## src/rtl/cpu_pkg.sv

```systemverilog
// Shared CPU definitions: instruction type codes, control opcodes, writeback
// source select codes and the control FSM state encoding.
package cpu_pkg;

   typedef enum logic [1:0] {
      ITYPE_R = 2'b00,
      ITYPE_I = 2'b01,
      ITYPE_P = 2'b10,
      ITYPE_J = 2'b11
   } itype_e;

   localparam logic [7:0] OP_LOAD  = 8'h40;
   localparam logic [7:0] OP_STOR  = 8'h44;
   localparam logic [7:0] OP_JALR  = 8'h48;
   localparam logic [7:0] OP_JCOND = 8'h4C;

   localparam int ACK_TIMEOUT_DEF = 16;

   typedef enum logic [1:0] {
      WB_ALU  = 2'b00,
      WB_MEM  = 2'b01,
      WB_LINK = 2'b10
   } wb_sel_e;

   typedef enum logic [2:0] {
      ST_FETCH  = 3'd0,
      ST_DECODE = 3'd1,
      ST_EXEC   = 3'd2,
      ST_MEM    = 3'd3,
      ST_WBACK  = 3'd4,
      ST_FAULT  = 3'd7
   } state_e;

endpackage

```

## src/rtl/cpu_ctrl_fsm_if.sv

```systemverilog
// Control bundle between the CPU control FSM (master) and the datapath/memory side (slave).
interface cpu_ctrl_fsm_if;
   logic       run;
   logic [7:0] opcode;
   logic [1:0] itype;
   logic       wb;
   logic       cond_true;
   logic       mem_ack;
   logic       mem_req;
   logic       mem_we;
   logic       addr_sel;
   logic       ir_load;
   logic       pc_inc;
   logic       pc_load;
   logic       reg_we;
   logic [1:0] wb_sel;
   logic       flag_we;
   logic       fault;
   logic [2:0] state_o;

   modport master (
      input  run, opcode, itype, wb, cond_true, mem_ack,
      output mem_req, mem_we, addr_sel, ir_load, pc_inc, pc_load,
             reg_we, wb_sel, flag_we, fault, state_o
   );

   modport slave (
      output run, opcode, itype, wb, cond_true, mem_ack,
      input  mem_req, mem_we, addr_sel, ir_load, pc_inc, pc_load,
             reg_we, wb_sel, flag_we, fault, state_o
   );
endinterface

```

## src/rtl/mem_hs_timer.sv

```systemverilog
// Memory handshake watchdog: counts unacknowledged request cycles and flags the
// last permitted cycle. Idle (no request) or an ack returns the count to zero.
module mem_hs_timer #(
   parameter int ACK_TIMEOUT = 16
) (
   input  logic clk,
   input  logic reset,
   input  logic req,
   input  logic ack,
   output logic busy,
   output logic expired
);
   localparam int CW = (ACK_TIMEOUT > 2) ? $clog2(ACK_TIMEOUT) : 1;
   localparam logic [CW-1:0] CNT_LAST = CW'(ACK_TIMEOUT - 1);

   logic [CW-1:0] cnt_q, cnt_d;

   always_comb begin
      cnt_d = cnt_q;
      if (!req || ack)
         cnt_d = '0;
      else if (cnt_q != CNT_LAST)
         cnt_d = cnt_q + 1'b1;
   end

   always_ff @(posedge clk) begin
      if (reset)
         cnt_q <= '0;
      else
         cnt_q <= cnt_d;
   end

   // A nonzero count means a request is already outstanding.
   assign busy    = (cnt_q != '0);
   assign expired = (cnt_q == CNT_LAST);
endmodule

```

## src/rtl/cpu_ctrl_fsm.sv

```systemverilog
// Multi-cycle control sequencer for the 16-bit CPU datapath.
// state  | meaning
// FETCH  | request instruction word from PC, latch IR and bump PC on ack
// DECODE | decoder settles on new IR, no enables
// EXEC   | ALU/flag update, link+jump, conditional jump, or go to MEM
// MEM    | load/store handshake addressed by Rsrc
// WBACK  | write load data into regfile
// FAULT  | memory handshake timed out, everything idle until reset
module cpu_ctrl_fsm
   import cpu_pkg::*;
#(
   parameter int ACK_TIMEOUT = ACK_TIMEOUT_DEF
) (
   input  logic            clk,
   input  logic            reset,
   cpu_ctrl_fsm_if.master  bus
);
   state_e  state_q, state_d;
   logic    fault_q, fault_d;
   logic    req, mem_we, addr_sel, ir_load, pc_inc, pc_load, reg_we, flag_we;
   wb_sel_e wb_sel;
   logic    tmr_busy, tmr_expired;

   mem_hs_timer #(.ACK_TIMEOUT(ACK_TIMEOUT)) u_timer (
      .clk     (clk),
      .reset   (reset),
      .req     (req),
      .ack     (bus.mem_ack),
      .busy    (tmr_busy),
      .expired (tmr_expired)
   );

   always_ff @(posedge clk) begin
      if (reset) begin
         state_q <= ST_FETCH;
         fault_q <= 1'b0;
      end else begin
         state_q <= state_d;
         fault_q <= fault_d;
      end
   end

   always_comb begin
      state_d  = state_q;
      fault_d  = fault_q;
      req      = 1'b0;
      mem_we   = 1'b0;
      addr_sel = 1'b0;
      ir_load  = 1'b0;
      pc_inc   = 1'b0;
      pc_load  = 1'b0;
      reg_we   = 1'b0;
      wb_sel   = WB_ALU;
      flag_we  = 1'b0;
      case (state_q)
         ST_FETCH: begin
            // run only gates the start of a fetch; an outstanding one runs to ack/timeout
            if (bus.run || tmr_busy) begin
               req = 1'b1;
               if (bus.mem_ack) begin
                  ir_load = 1'b1;
                  pc_inc  = 1'b1;
                  state_d = ST_DECODE;
               end else if (tmr_expired) begin
                  state_d = ST_FAULT;
                  fault_d = 1'b1;
               end
            end
         end
         ST_DECODE: state_d = ST_EXEC;
         ST_EXEC: begin
            state_d = ST_FETCH;
            case (itype_e'(bus.itype))
               ITYPE_R, ITYPE_I: begin
                  flag_we = 1'b1;
                  reg_we  = bus.wb;
               end
               ITYPE_P: state_d = ST_MEM;
               ITYPE_J: begin
                  if (bus.opcode == OP_JALR) begin
                     reg_we  = 1'b1;
                     wb_sel  = WB_LINK;
                     pc_load = 1'b1;
                  end else if (bus.opcode == OP_JCOND) begin
                     pc_load = bus.cond_true;
                  end
               end
            endcase
         end
         ST_MEM: begin
            req      = 1'b1;
            addr_sel = 1'b1;
            mem_we   = (bus.opcode == OP_STOR);
            if (bus.mem_ack) begin
               state_d = (bus.opcode == OP_LOAD) ? ST_WBACK : ST_FETCH;
            end else if (tmr_expired) begin
               state_d = ST_FAULT;
               fault_d = 1'b1;
            end
         end
         ST_WBACK: begin
            reg_we  = 1'b1;
            wb_sel  = WB_MEM;
            state_d = ST_FETCH;
         end
         ST_FAULT: state_d = ST_FAULT;
         default:  state_d = ST_FETCH;
      endcase
   end

   assign bus.mem_req  = req;
   assign bus.mem_we   = mem_we;
   assign bus.addr_sel = addr_sel;
   assign bus.ir_load  = ir_load;
   assign bus.pc_inc   = pc_inc;
   assign bus.pc_load  = pc_load;
   assign bus.reg_we   = reg_we;
   assign bus.wb_sel   = wb_sel;
   assign bus.flag_we  = flag_we;
   assign bus.fault    = fault_q;
   assign bus.state_o  = state_q;
endmodule
```

## src/flat_wrapper.sv

```systemverilog
// flat-port wrapper written by rule: the top's interface ports become plain ports
module cpu_ctrl_fsm_flat import cpu_pkg::*;
#(
   parameter int ACK_TIMEOUT = ACK_TIMEOUT_DEF
)
  (clk, reset, bus_run, bus_opcode, bus_itype, bus_wb, bus_cond_true, bus_mem_ack, bus_mem_req, bus_mem_we, bus_addr_sel, bus_ir_load, bus_pc_inc, bus_pc_load, bus_reg_we, bus_wb_sel, bus_flag_we, bus_fault, bus_state_o);
  cpu_ctrl_fsm_if bus_i ();
  input  logic clk;
  input  logic reset;
  input wire logic [$bits(bus_i.run)-1:0] bus_run;
  input wire logic [$bits(bus_i.opcode)-1:0] bus_opcode;
  input wire logic [$bits(bus_i.itype)-1:0] bus_itype;
  input wire logic [$bits(bus_i.wb)-1:0] bus_wb;
  input wire logic [$bits(bus_i.cond_true)-1:0] bus_cond_true;
  input wire logic [$bits(bus_i.mem_ack)-1:0] bus_mem_ack;
  output wire logic [$bits(bus_i.mem_req)-1:0] bus_mem_req;
  output wire logic [$bits(bus_i.mem_we)-1:0] bus_mem_we;
  output wire logic [$bits(bus_i.addr_sel)-1:0] bus_addr_sel;
  output wire logic [$bits(bus_i.ir_load)-1:0] bus_ir_load;
  output wire logic [$bits(bus_i.pc_inc)-1:0] bus_pc_inc;
  output wire logic [$bits(bus_i.pc_load)-1:0] bus_pc_load;
  output wire logic [$bits(bus_i.reg_we)-1:0] bus_reg_we;
  output wire logic [$bits(bus_i.wb_sel)-1:0] bus_wb_sel;
  output wire logic [$bits(bus_i.flag_we)-1:0] bus_flag_we;
  output wire logic [$bits(bus_i.fault)-1:0] bus_fault;
  output wire logic [$bits(bus_i.state_o)-1:0] bus_state_o;
  assign bus_i.run = bus_run;
  assign bus_i.opcode = bus_opcode;
  assign bus_i.itype = bus_itype;
  assign bus_i.wb = bus_wb;
  assign bus_i.cond_true = bus_cond_true;
  assign bus_i.mem_ack = bus_mem_ack;
  assign bus_mem_req = bus_i.mem_req;
  assign bus_mem_we = bus_i.mem_we;
  assign bus_addr_sel = bus_i.addr_sel;
  assign bus_ir_load = bus_i.ir_load;
  assign bus_pc_inc = bus_i.pc_inc;
  assign bus_pc_load = bus_i.pc_load;
  assign bus_reg_we = bus_i.reg_we;
  assign bus_wb_sel = bus_i.wb_sel;
  assign bus_flag_we = bus_i.flag_we;
  assign bus_fault = bus_i.fault;
  assign bus_state_o = bus_i.state_o;
  cpu_ctrl_fsm #(.ACK_TIMEOUT(ACK_TIMEOUT)) u_core (.clk(clk), .reset(reset), .bus(bus_i));
endmodule
```

## config.mk

```make
export PLATFORM = asap7
export DESIGN_NAME = cpu_ctrl_fsm_flat
export DESIGN_NICKNAME = d
export VERILOG_FILES = /design/src/rtl/cpu_pkg.sv /design/src/rtl/cpu_ctrl_fsm_if.sv /design/src/rtl/mem_hs_timer.sv /design/src/rtl/cpu_ctrl_fsm.sv /design/src/flat_wrapper.sv
export SDC_FILE = /design/constraint.sdc
export NUM_CORES = 1
export LEC_CHECK = 0
export BUFFER_PORTS_ARGS = -buffer_cell BUFx2_ASAP7_75t_R
export CORE_UTILIZATION = 29
export CORNER = BC
export CTS_BUF_LIST = BUFx8_ASAP7_75t_R
export CTS_CLUSTER_SIZE = 14
export DETAILED_ROUTE_END_ITERATION = 8
export GPL_TIMING_DRIVEN = 0
export PLACE_DENSITY_LB_ADDON = 0.3
export SLEW_MARGIN = 10
export SYNTH_ARGS = -nofsm -noshare
export SYNTH_HDL_FRONTEND = slang
export SYNTH_SLANG_ARGS = --single-unit
```

## constraint.sdc

```tcl
# times in ps, capacitances in fF
create_clock -name clk -period 316 [get_ports clk]
set_input_delay 15.8 -clock clk [delete_from_list [all_inputs] [get_ports clk]]
set_output_delay 15.8 -clock clk [all_outputs]
set_load 1 [all_outputs]
```

==> Word level (Yosys, flattened, before mapping) <==
Index checks and enable logic that the tools add are counted.
{ "totals": {"ff_bits": 8, "latchBits": 0, "ram_bits": 0, "rom_bits": 0, "input_bits": 16, "memories": 0} }
{ "op_classes": {"add_sub_neg": 1, "multipliers": 0, "div_mod_pow": 0, "order_cmp": 0, "n_eq_ne": 15, "n_shift": 0, "n_mux": 30, "n_bitwise": 0, "reduce_logical": 10} }
{ "op_table": {"columns": ["op", "count"], "rows": [
  ["8-bit by 7-bit equality test with 1-bit output, second input constant", 4],
  ["1-bit two-way mux", 16],
  ["3-bit two-way mux", 5],
  ["3-bit case mux with 5 select lines", 1],
  ["1-bit case mux with 2 select lines", 4],
  ["3-bit by 2-bit equality test with 1-bit output, second input constant", 2],
  ["3-bit equality test, second input constant", 2],
  ["2-bit two-way mux", 3],
  ["4-bit by 1-bit adder with 4-bit output, second input constant", 1],
  ["2-bit equality test, second input constant", 2],
  ["4-bit equality test, second input constant", 1],
  ["4-bit inequality test, second input constant", 1],
  ["2-bit case mux with 2 select lines", 1],
  ["4-bit nonzero test", 1],
  ["2-bit OR reduction", 2],
  ["3-bit by 1-bit equality test with 1-bit output, second input constant", 1],
  ["3-bit zero test", 1],
  ["2-bit by 1-bit equality test with 1-bit output, second input constant", 1],
  ["2-bit zero test", 1],
  ["1-bit logical OR", 2],
  ["2-bit by 1-bit inequality test with 1-bit output, second input constant", 1],
  ["2-bit AND reduction", 1],
  ["2-bit nonzero test", 1],
  ["1-bit zero test", 1]
]} }

==> Depth between registers and ports, before layout <==
Gate-level depths: netlist (run 1).
{ "depth": {"word_depth": 7, "ltp_mapped": 5, "depth_no_buf": 4} }

==> Modules after synthesis <==
From an unflattened synthesis (run 1), not the netlist that was laid out.
{ "hier_totals": {"cells_unflattened": 74, "area_unflattened_um2": 8.398} }
{ "modules_own_cells": {"columns": ["mod", "n_inst", "cells_each", "area_per_inst_um2", "seq_area_each_um2"], "rows": [
  ["cpu_ctrl_fsm", 1, 54, 5.570, 1.166],
  ["mem_hs_timer", 1, 20, 2.829, 1.166]
]} }

==> Worst setup path after synthesis (run 1) <==
OpenSTA, ideal clock, no wires.
{ "synth_path": {"path_type": "register to register", "startpoint": "register u_core.u_timer.cnt_q[1]", "endpoint": "register u_core.state_q[2] (netlist: u_core.bus.state_o[2])", "arrival_time_ps": 134.6, "slack_ps": 166.4, "stages_incl_launch_ff": 5, "n_path_buf": 0, "period_less_slack_ps": 149.6, "cell_sequence": "DFFHQNx1 > OR4x2 > NOR2x1 > AO32x1 > OA21x2"} }
{ "synth_via": {"elab_chain_cells": 5, "word_cells_on_any_way": 9, "cone_classes": "eq/ne: 2; mux: 5; reduce/logical: 2"} }
{ "synth_lines": {"columns": ["element", "line_no", "text"], "rows": [
  ["from (decl)", "mem_hs_timer.sv:16", "logic [CW-1:0] cnt_q, cnt_d;"],
  ["from (signal assigned)", "mem_hs_timer.sv:30", "cnt_q <= cnt_d;"],
  ["4-bit equality test", "mem_hs_timer.sv:35", "assign expired = (cnt_q == CNT_LAST);"],
  ["3-bit two-way mux (3 in a row)", null, null],
  ["3-bit case mux with 5 select lines", null, null],
  ["to (signal assigned)", "cpu_ctrl_fsm.sv:38", "state_q <= state_d;"],
  ["to (decl)", "cpu_ctrl_fsm.sv:18", "state_e state_q, state_d;"]
]} }
Parallel ways exist; a longest one is shown, timed or not. The select of a mux whose other input is x is not followed.
A chain may end at the register's enable or synchronous reset.

==> Worst setup path after layout (run 1) <==
{ "layout_path": {"startpoint": "register u_core.state_q[1] (netlist: u_core.bus.state_o[1])", "endpoint": "output port bus_reg_we"} }
{ "layout_via": {"elab_chain_cells": 2, "word_cells_on_any_way": 3, "cone_classes": "eq/ne: 2; mux: 1"} }
{ "layout_lines": {"columns": ["element", "line_no", "text"], "rows": [
  ["3-bit equality test or 3-bit by 2-bit equality test with 1-bit output (tied branches)", "cpu_ctrl_fsm.sv:55", "case (state_q)"],
  ["1-bit case mux with 2 select lines (*)", "cpu_ctrl_fsm.sv:55", null],
  ["to (decl)", "flat_wrapper.sv:22", "output wire logic [$bits(bus_i.reg_we)-1:0] bus_reg_we;"]
]} }
Mark *: on every way between the ends. The rest lies on a longest branch, timed or not.

==> results of run 1 <==
sequential cells by signal, summed over array words and instances, names as in the netlist:
register and cells:
u_core.u_timer.cnt_q 4, u_core.bus.state_o 3, u_core.bus.fault 1
kinds of logic (layout without fill, tap and decap cells):
kind of cell / count (synthesis) / in the layout
xor+xnor: 1 / 1
buf+inv: 19 / 52
flops: 8 / 8
compound gates: 16 / 16
simple gates: 33 / 33
power by group:
group	internal [uW]	leakage (uW)	total, uW	switching [uW]
combinational	14.5	0.00672	28.2	13.7
clock	42.8	0.000457	56.7	14.0
sequential	40.1	0.00131	40.6	0.523
total	97.3	0.00849	126	28.2
per-layer routing:
layer | up-vias | track usage, % | share of wire, %
M1 | 333 | - | -
M2 | 405 | 10.0 | 40
M3 | 49 | 8.25 | 43
M4 | 11 | 2.61 | 14
M5 | 0 | 1.44 | 2.5
M6 | 0 | 0 | 0
M7 | - | 0 | 0
critical path: stages (launching register included):
cell,delay (ps)
DFFHQNx1_ASAP7_75t_R,36
BUFx6f_ASAP7_75t_R,20
INVx8_ASAP7_75t_R,7
AND4x1_ASAP7_75t_R,26
AND5x2_ASAP7_75t_R,32
OR2x6_ASAP7_75t_R,16
BUFx2_ASAP7_75t_R,12
final timing paths:
| kind | from | endpoint | slack (ps) | cells past startpoint |
|---|---|---|---|---|
| setup / recovery | u_core.bus.state_o[1] | bus_reg_we | 119 | 6 |
| setup reg to reg | u_core.u_timer.cnt_q[1] | u_core.bus.state_o[2] | 165 | 4 |
| hold / removal | reset | u_core.bus.fault | 5 | 3 |
| hold reg to reg | u_core.bus.fault | u_core.bus.fault | 36 | 1 |
cells in the mapped netlist (all sizes together) (2+ instances only):
library cell	instances
AOI21	4
AO32	2
OR3	2
AO21	4
AND4	6
NAND2	3
AND5	2
INV	14
AND3	6
OA21	2
NOR2	6
DFFHQN	8
OR4	2
OR2	4
BUF	5
final cells by class:
| cell class | count | area (um^2) | share of cell area (%) |
|---|---|---|---|
| clock buffers | 3 | 0.525 | 4.03 |
| inverters | 14 | 0.758 | 5.82 |
| repair buffers | 30 | 2.19 | 16.8 |
| well taps | 40 | 1.17 | 8.96 |
| multi-input cells | 50 | 5.48 | 42.1 |
| flip-flops and latches | 8 | 2.33 | 17.9 |
| plain buffers | 5 | 0.569 | 4.37 |
per-stage QoR:
stage / util (%) / hold slack (ps)
6_report: 43.3 / 4.62
5_1_grt: 43.3 / 4.85
4_1_cts: 43.3 / 4.58
3_5_place_dp: 41.4 / 26.3
3_3_place_gp: 41.4 / 26.5
2_1_floorplan: - / 10.6
==> metrics.csv, run 1 <==
stage,metric,value,unit
run_status,run status,completed,
synthesis,net count after synthesis,93,
synthesis,"Primary FF master, synth",DFFHQNx1_ASAP7_75t_R,
power,Leakage Power,0.00849,uW
global_route,maximum number of pins on one net before global-route repair,10,
synthesis,library cell with the largest summed area after synthesis,DFFHQNx1_ASAP7_75t_R,
cts,CTS Root Cell,BUFx8_ASAP7_75t_R,
sta,final critical-path required period,197,ps
detailed_routing,routed via count divided by cell count,5.32,
synthesis,largest family of logic cells by synthesized area,simple AND/OR/NAND/NOR gates,
worst_setup_path,crit path capture type,output pin,
floorplanning,starting density of the core,30.4,%
sta,highest attainable clock frequency,5070,MHz
worst_setup_path,startpoint type of the worst setup path,flip-flop,
cts,clock tree from TritonCTS,done,
global_route,first-pass GRT wire length,343,um
cts,CTS max path bufs,2,
cells_and_area,Finished Cell Area,13.0,um^2
synthesis,yosys synthesis warning count,1,
synthesis,"top cells by area, synth","DFFHQNx1_ASAP7_75t_R, AND3x1_ASAP7_75t_R, NOR2x1_ASAP7_75t_R",
cts,clock buffer count from CTS,3,
floorplanning,Top-Level Pins,30,
sta,post-route clock skew,0.554,ps
detailed_routing,per-cell routed wire length,1.35,um
synthesis,Post-Syn Area,9.14,um^2
cts,TritonCTS Sinks,8,
floorplanning,area inside the core boundary,30.0,um^2
synthesis,simple-gate area share of the yosys netlist,37.5,%
sta,final hold violation count,0,
placement,buffers added on ports,29,
placement,HPWL after detailed placement,172,um
sta,final setup fails,0,
detailed_routing,routed length on M2,82,um
placement,Final Wtd Congestion,0.458,
cts,number of post-CTS setup repair buffers,0,
worst_setup_path,maximum fanout count along the critical path,8,
detailed_routing,first-pass detailed-route iteration total,3,
sta,transition time at the pin with the least slew margin,38.7,ps
cts,H-tree depth,1,
synthesis,Avg Inst Size Synth,0.119,um^2
cells_and_area,count of antenna diodes in the layout,0,
power,total power,126,uW
synthesis,number of distinct standard cells referenced by the synthesized netlist,32,
cells_and_area,total number of nets in the final design,128,
worst_setup_path,critical path class,flip-flop to output pin,
floorplanning,die outline area,58.0,um^2
sta,final-report max-slew violation count,0,
power,power density of the placed cells,9640,nW/um^2
sta,Relative slew margins,87.9,%
global_route,total routing resource utilization after global routing,4.53,%
cts,worst skew pair latency,31,ps
worst_setup_path,Worst Path Required,300,ps
global_route,remaining global-route overflow,0,
floorplanning,horizontal die dimension,7.61,um
cells_and_area,most frequent cells in the layout,"BUFx2_ASAP7_75t_R, INVx1_ASAP7_75t_R, DFFHQNx1_ASAP7_75t_R",
cts,Clock transition at path regs,7,ps
synthesis,synthesized-area fraction occupied by adder cells,0,%
sta,setup TNS,0,ps
power,worst voltage drop across the vdd grid,0.00325,V
floorplanning,die extent in y,7.61,um
placement,dpl cells,146,
detailed_routing,length of routed M3 wiring,87,um
detailed_routing,number of violations reported at the end of detailed-routing iteration 0,14,
sta,RSZ-0062 raised after global routing,no,
placement,Worst Setup Slack post-DPL,152,ps
cells_and_area,"most common cell after layout, fill and taps aside",BUFx2_ASAP7_75t_R,
placement,Post-Place Cell Area,12.4,um^2
sta,post-route fraction of the period consumed by the critical path,62.4,%
cells_and_area,area overhead of the layout relative to synthesis,42.4,%
cells_and_area,proportion of layout cells with a drive suffix above 1,51.8,%
detailed_routing,detailed-route via count,798,
floorplanning,number of core rows,20,
synthesis,synthesis-stage register bit count,8,
cts,total of cells resized after clock tree synthesis,0,
synthesis,Syn Inst Count,77,
detailed_routing,total length of routed M4 wires,28,um
min_path,class of the tightest hold or removal check,input port to flip-flop,
global_route,number of global-route vias before repair,767,
synthesis,post-synth top area share,25.5,%
cells_and_area,number of fillers in the final layout,169,
detailed_routing,total detailed-routing wirelength,203,um
synthesis,sequential element share of the synthesized area,25.5,%
cts,count of hold buffers inserted by post-cts repair,1,
cells_and_area,Non-Filler Instances,150,
detailed_routing,remaining antenna violation count after routing,0,
sta,final critical-path setup slack,119,ps
synthesis,"FFs w/ async S/R, synth",0,%
run,max capacitance violation total,0,
detailed_routing,DRC violation count after routing,0,
synthesis,complex-gate fraction of the synthesized area,20.7,%
worst_setup_path,"Arr. time, crit path",182,ps
synthesis,XOR/XNOR share of the synthesized area,1.75,%
Power figures use the tool's default switching activity.
==> run 2, diff against run 1 <==
clock period = 180 ps   (was 316 ps; I/O delays follow)
==> metrics.csv, run 2 (synthesized netlist as in run 1, its figures left out) <==
stage,metric,value,unit,change
detailed_routing,total length of routed M4 wires,27,um,-3.6%
cts,Clock transition at path regs,7,ps,about the same
detailed_routing,per-cell routed wire length,1.37,um,+1.1%
cts,TritonCTS Sinks,8,,unchanged
run_status,run status,"complete, but fails checks",,
cells_and_area,total number of nets in the final design,138,,+7.8%
cells_and_area,max FFs per register,4,,unchanged
worst_setup_path,cells traversed along the worst timing path,BUFx6f -> INVx8 -> AND4x1 -> AND5x2 -> OR2x6 -> BUFx6f,,
floorplanning,number of core rows,20,,unchanged
min_path,worst min-delay path startpoint,bus_mem_ack,,
global_route,global routing's busiest layer,M2,,
floorplanning,area inside the core boundary,30.0,um^2,unchanged
worst_setup_path,slowest cell delay on critical path,36,ps,about the same
cts,clock tree from TritonCTS,done,,
cells_and_area,most frequent cells in the layout,"BUFx2_ASAP7_75t_R, INVx1_ASAP7_75t_R, BUFx3_ASAP7_75t_R",,
global_route,M2 Use GR,10.3,%,+0.25 points
detailed_routing,length of routed M3 wiring,97,um,+11%
global_route,remaining global-route overflow,0,,unchanged
sta,transition time at the pin with the least slew margin,34.4,ps,-4.31 ps
sta,final critical-path setup slack,-1.68,ps,-120 ps
floorplanning,die extent in y,7.61,um,unchanged
detailed_routing,DRC violation count after routing,0,,unchanged
detailed_routing,remaining antenna violation count after routing,0,,unchanged
sta,Relative slew margins,89.2,%,+1.3 points
cells_and_area,count of antenna diodes in the layout,0,,unchanged
cells_and_area,area overhead of the layout relative to synthesis,55.3,%,
global_route,first-pass GRT wire length,355,um,+3.5%
placement,HPWL after detailed placement,172,um,unchanged
worst_setup_path,critical register-to-register path startpoint,u_core.bus.state_o[1],,
worst_setup_path,maximum fanout count along the critical path,5,,-3
cts,CTS max path bufs,2,,unchanged
cells_and_area,Final Core Density,47.3,%,+3.9 points
sta,final setup fails,1,,+1
floorplanning,horizontal die dimension,7.61,um,unchanged
power,power density of the placed cells,16300,nW/um^2,+69%
floorplanning,die outline area,58.0,um^2,unchanged
sta,RSZ-0062 raised after global routing,yes,,
global_route,number of global-route vias before repair,797,,+3.9%
sta,highest attainable clock frequency,5500,MHz,
worst_setup_path,"Arr. time, crit path",173,ps,-9 ps
detailed_routing,routed via count divided by cell count,5.38,,+1.0%
sta,setup TNS,-1.68,ps,-1.68 ps
sta,post-route fraction of the period consumed by the critical path,101,%,
placement,buffers added on ports,29,,unchanged
cts,worst skew pair latency,31,ps,about the same
cells_and_area,proportion of layout cells with a drive suffix above 1,58.3,%,+6.5 points
worst_setup_path,library cell contributing the largest single delay on the critical path,DFFHQNx1_ASAP7_75t_R,,
placement,Post-Place Cell Area,12.4,um^2,unchanged
cells_and_area,Reg with most FFs,u_core.u_timer.cnt_q,,
detailed_routing,number of violations reported at the end of detailed-routing iteration 0,18,,+4
global_route,maximum number of pins on one net before global-route repair,10,,unchanged
placement,dpl cells,146,,unchanged
worst_setup_path,critical path class,flip-flop to output pin,,
cells_and_area,Finished Cell Area,14.2,um^2,+9.1%
sta,final hold violation count,0,,unchanged
cells_and_area,Non-Filler Instances,160,,+6.7%
power,Leakage Power,0.0102,uW,+20%
worst_setup_path,count of buffering cells on the critical path with inverters included,3,,unchanged
cts,CTS Root Cell,BUFx8_ASAP7_75t_R,,
run_status,failing checks,negative setup slack,,
floorplanning,Top-Level Pins,30,,unchanged
worst_setup_path,cell mode on critical path,BUFx6f_ASAP7_75t_R,,
worst_setup_path,worst setup slack for register-to-register paths,16,ps,-149 ps
worst_setup_path,"Largest delay share family, worst path",simple AND/OR/NAND/NOR gates,,
worst_setup_path,Worst Path Required,171,ps,-129 ps
sta,final-report max-slew violation count,0,,unchanged
worst_setup_path,destination of the worst register-to-register timing path,u_core.bus.state_o[1],,
detailed_routing,total detailed-routing wirelength,219,um,+7.9%
global_route,total routing resource utilization after global routing,4.68,%,+0.15 points
min_path,Worst Hold Path Cells,2,,-1
worst_setup_path,startpoint type of the worst setup path,flip-flop,,
cts,clock buffer count from CTS,3,,unchanged
power,worst voltage drop across the vdd grid,0.00594,V,+83%
global_route,GRT M3 Usage,8.90,%,+0.65 points
detailed_routing,detailed-route via count,860,,+7.8%
worst_setup_path,crit path capture type,output pin,,
run,max capacitance violation total,0,,unchanged
floorplanning,starting density of the core,30.4,%,unchanged
cts,H-tree depth,1,,unchanged
placement,Final Wtd Congestion,0.458,,unchanged
sta,post-route clock skew,0.498,ps,-0.0552 ps
sta,final critical-path required period,182,ps,
global_route,routing usage on M4,2.33,%,-0.28 points
detailed_routing,routed length on M2,89,um,+8.5%
min_path,Worst Hold End,u_core.bus.state_o[0],,
worst_setup_path,logic depth of the worst register-to-register path,8,,+4
cells_and_area,"most common cell after layout, fill and taps aside",BUFx2_ASAP7_75t_R,,
detailed_routing,first-pass detailed-route iteration total,3,,unchanged
min_path,class of the tightest hold or removal check,input port to flip-flop,,
run 2: power by group:
part	internal [uW]	leakage, uW	switching (uW)	total (uW)
clock network	75.1	0.000457	24.6	99.7
registers	70.4	0.00136	0.936	71.3
logic	33.6	0.00834	26.7	60.3
run 2: cell type report:
cell class | count | area, um^2
timing repair buffer | 40 | 3.24
buffer | 5 | 0.569
fill | 168 | 15.8
sequential | 8 | 2.35
multi-input combinational | 50 | 5.60
tap | 40 | 1.17
clock buffer | 3 | 0.525
inverter | 14 | 0.758
run 2: how the worst max path moves through the flow:
stage | start | to | cells after the start
after global routing | u_core.bus.state_o[1] | bus_reg_we | 6
after detailed placement | u_core.bus.state_o[1] | bus_reg_we | 6
final | u_core.bus.state_o[1] | bus_reg_we | 6
after CTS | u_core.bus.state_o[1] | bus_reg_we | 6
after global placement | u_core.bus.state_o[1] | bus_reg_we | 6
after floorplan | u_core.u_timer.cnt_q[1] | u_core.bus.state_o[2] | 4
run 2: timing repair:
action	in CTS	in global routing
pin swaps	4	3
gates resized for setup	5	0
setup buffers	4	5
setup endpoints to repair	2	3
hold buffers	2	0
endpoints found under the hold margin	1	0
run 2: layer usage:
metal  vias to the layer above  part of all wire, %
M7                           -                    0
M6                           0                    0
M5                           0                  1.8
M4                          11                   12
M3                          45                   44
M2                         451                   41
M1                         353                    -
run 2: through the flow:
| stage | setup WS, ps | hold slack [ps] | power (uW) |
|---|---|---|---|
| 2_1_floorplan | 30.4 | 3.80 | 105 |
| 6_report | -1.68 | 7.23 | 231 |
| 5_1_grt | -6.20 | 7.81 | 238 |
| 3_5_place_dp | 23.0 | 19.5 | 122 |
| 3_3_place_gp | 24.7 | 19.7 | 122 |
| 4_1_cts | -2.37 | 7.53 | 226 |
==> run 3, diff against run 2 <==
PLACE_DENSITY_LB_ADDON = not set   (was 0.3)
==> metrics.csv, run 3 (synthesized netlist as in run 1, its figures left out) <==
stage,metric,value,unit,change
sta,RSZ-0062 raised after global routing,yes,,
worst_setup_path,cells traversed along the worst timing path,BUFx6f -> INVx8 -> AND4x1 -> AND5x2 -> OR2x6 -> BUFx6f,,
cells_and_area,Reg with most FFs,u_core.u_timer.cnt_q,,
worst_setup_path,Worst Path Required,171,ps,about the same
detailed_routing,total detailed-routing wirelength,198,um,-9.6%
run_status,run status,completed,,
cells_and_area,number of fillers in the final layout,173,,+3.0%
floorplanning,starting density of the core,30.4,%,unchanged
worst_setup_path,startpoint type of the worst setup path,flip-flop,,
sta,final-report max-slew violation count,0,,unchanged
cells_and_area,most frequent cells in the layout,"BUFx2_ASAP7_75t_R, INVx1_ASAP7_75t_R, DFFHQNx1_ASAP7_75t_R",,
detailed_routing,DRC violation count after routing,0,,unchanged
detailed_routing,detailed-route via count,807,,-6.2%
worst_setup_path,maximum fanout count along the critical path,6,,+1
sta,transition time at the pin with the least slew margin,39.8,ps,+5.35 ps
detailed_routing,number of violations reported at the end of detailed-routing iteration 0,9,,-9
cells_and_area,"most common cell after layout, fill and taps aside",BUFx2_ASAP7_75t_R,,
global_route,total routing resource utilization after global routing,4.39,%,-0.29 points
sta,post-route fraction of the period consumed by the critical path,99.8,%,-1.1 points
worst_setup_path,"Arr. time, crit path",171,ps,-2 ps
sta,final critical-path required period,180,ps,-2.02 ps
cts,clock buffer count from CTS,3,,unchanged
detailed_routing,per-cell routed wire length,1.29,um,-6.1%
sta,final setup fails,0,,-1
cts,H-tree depth,1,,unchanged
placement,Final Wtd Congestion,0.466,,+1.7%
global_route,first-pass GRT wire length,334,um,-5.9%
min_path,Worst Hold Path Cells,2,,unchanged
cts,TritonCTS Sinks,8,,unchanged
placement,Post-Place Cell Area,12.4,um^2,unchanged
detailed_routing,first-pass detailed-route iteration total,2,,-1
floorplanning,Top-Level Pins,30,,unchanged
cells_and_area,proportion of layout cells with a drive suffix above 1,53.5,%,-4.8 points
detailed_routing,remaining antenna violation count after routing,0,,unchanged
sta,Relative slew margins,87.6,%,-1.7 points
min_path,Worst Hold End,u_core.bus.state_o[0],,
cells_and_area,count of antenna diodes in the layout,0,,unchanged
power,Leakage Power,0.00908,uW,-11%
sta,final hold slack,7.59,ps,+0.356 ps
cells_and_area,total number of nets in the final design,132,,-4.3%
floorplanning,die extent in y,7.61,um,unchanged
sta,highest attainable clock frequency,5570,MHz,+1.1%
cells_and_area,area overhead of the layout relative to synthesis,47.2,%,
cells_and_area,max FFs per register,4,,unchanged
worst_setup_path,critical register-to-register path startpoint,u_core.bus.state_o[1],,
cells_and_area,Finished Cell Area,13.5,um^2,-5.2%
placement,dpl cells,146,,unchanged
detailed_routing,routed via count divided by cell count,5.24,,-2.5%
global_route,number of global-route vias before repair,769,,-3.5%
cts,worst skew pair latency,31,ps,about the same
power,power density of the placed cells,16600,nW/um^2,+2.0%
cts,CTS Root Cell,BUFx8_ASAP7_75t_R,,
min_path,worst min-delay path startpoint,bus_mem_ack,,
placement,HPWL after detailed placement,166,um,-3.6%
cts,CTS max path bufs,2,,unchanged
worst_setup_path,worst setup slack for register-to-register paths,16,ps,about the same
cts,Clock transition at path regs,7,ps,about the same
cells_and_area,Non-Filler Instances,154,,-3.8%
cts,clock tree from TritonCTS,done,,
sta,final hold violation count,0,,unchanged
floorplanning,horizontal die dimension,7.61,um,unchanged
floorplanning,number of core rows,20,,unchanged
worst_setup_path,slowest cell delay on critical path,36,ps,about the same
sta,post-route clock skew,0.510,ps,+0.0113 ps
placement,buffers added on ports,29,,unchanged
worst_setup_path,crit path capture type,output pin,,
floorplanning,die outline area,58.0,um^2,unchanged
worst_setup_path,library cell contributing the largest single delay on the critical path,DFFHQNx1_ASAP7_75t_R,,
global_route,remaining global-route overflow,0,,unchanged
worst_setup_path,logic depth of the worst register-to-register path,7,,-1
worst_setup_path,destination of the worst register-to-register timing path,u_core.bus.fault,,
power,worst voltage drop across the vdd grid,0.00757,V,+28%
run,max capacitance violation total,0,,unchanged
worst_setup_path,critical path class,flip-flop to output pin,,
global_route,maximum number of pins on one net before global-route repair,10,,unchanged
min_path,class of the tightest hold or removal check,input port to flip-flop,,
worst_setup_path,cell mode on critical path,BUFx6f_ASAP7_75t_R,,
cells_and_area,Final Core Density,44.8,%,-2.5 points
floorplanning,area inside the core boundary,30.0,um^2,unchanged
## run 3: cell types whose count changed in the layout (fill, tap and decap cells not counted), sizes merged
cell  previous run  this run
BUF             48        42
## run 3: how the worst max path moves through the flow
| stage | from | endpoint | slack [ps] | depth (start not counted) |
|---|---|---|---|---|
| floorplan | u_core.u_timer.cnt_q[1] | u_core.bus.state_o[2] | 30 | 4 |
| global placement | u_core.bus.state_o[1] | bus_reg_we | 24 | 6 |
| detailed placement | u_core.bus.state_o[1] | bus_reg_we | 24 | 6 |
| CTS | u_core.bus.state_o[1] | bus_reg_we | -0.4 | 6 |
| global route | u_core.bus.state_o[1] | bus_reg_we | -3 | 6 |
| finish | u_core.bus.state_o[1] | bus_reg_we | 0.3 | 6 |
## run 3: layout make-up
type	instances	area [um^2]	share of cell area, %
plain buffers	5	0.569	4.23
clock buffers	3	0.525	3.90
inverters	14	0.758	5.63
multi-input cells	50	5.48	40.7
flip-flops and latches	8	2.33	17.3
well taps	40	1.17	8.67
repair buffers	34	2.62	19.5
## run 3: per-layer routing
metal / global-route usage, % / wire length, um / vias to the layer above
M1: - / - / 341
M2: 10.0 / 78 / 402
M3: 7.98 / 83 / 53
M4: 1.98 / 30 / 11
M5: 1.59 / 5 / 0
M6: 0 / 0 / 0
M7: 0 / 0 / -
## run 3: where the power goes
group          switching [uW]  total (uW)  internal [uW]  leakage (uW)
registers               0.935        71.3           70.4       0.00131
logic                    24.7        53.2           28.4       0.00731
clock network            24.0        99.1           75.0      0.000457
total                    49.7         224            174       0.00908
## run 3: repair_timing
item / CTS / global route
pin swaps: 2 / 1
resized for setup: 0 / 3
endpoints found under the hold margin: 1 / 0
endpoints found under the setup margin: 2 / 2
setup buffers: 3 / 0
hold buffers: 2 / 0
## run 3: worst max-delay path: cells and delay by family, from the launching register on
| family | cells | cell delay (ps) |
|---|---|---|
| buf+inv | 3 | 36 |
| flops | 1 | 36 |
| simple gates | 3 | 66 |
## run 3: through the flow
stage | TNS, ps | total power, uW | setup WS [ps]
6_report | 0 | 224 | 0.340
5_1_grt | -5.79 | 231 | -3.06
3_3_place_gp | 0 | 122 | 24.5
3_5_place_dp | 0 | 122 | 23.8
4_1_cts | -0.447 | 225 | -0.447
2_1_floorplan | 0 | 105 | 30.4
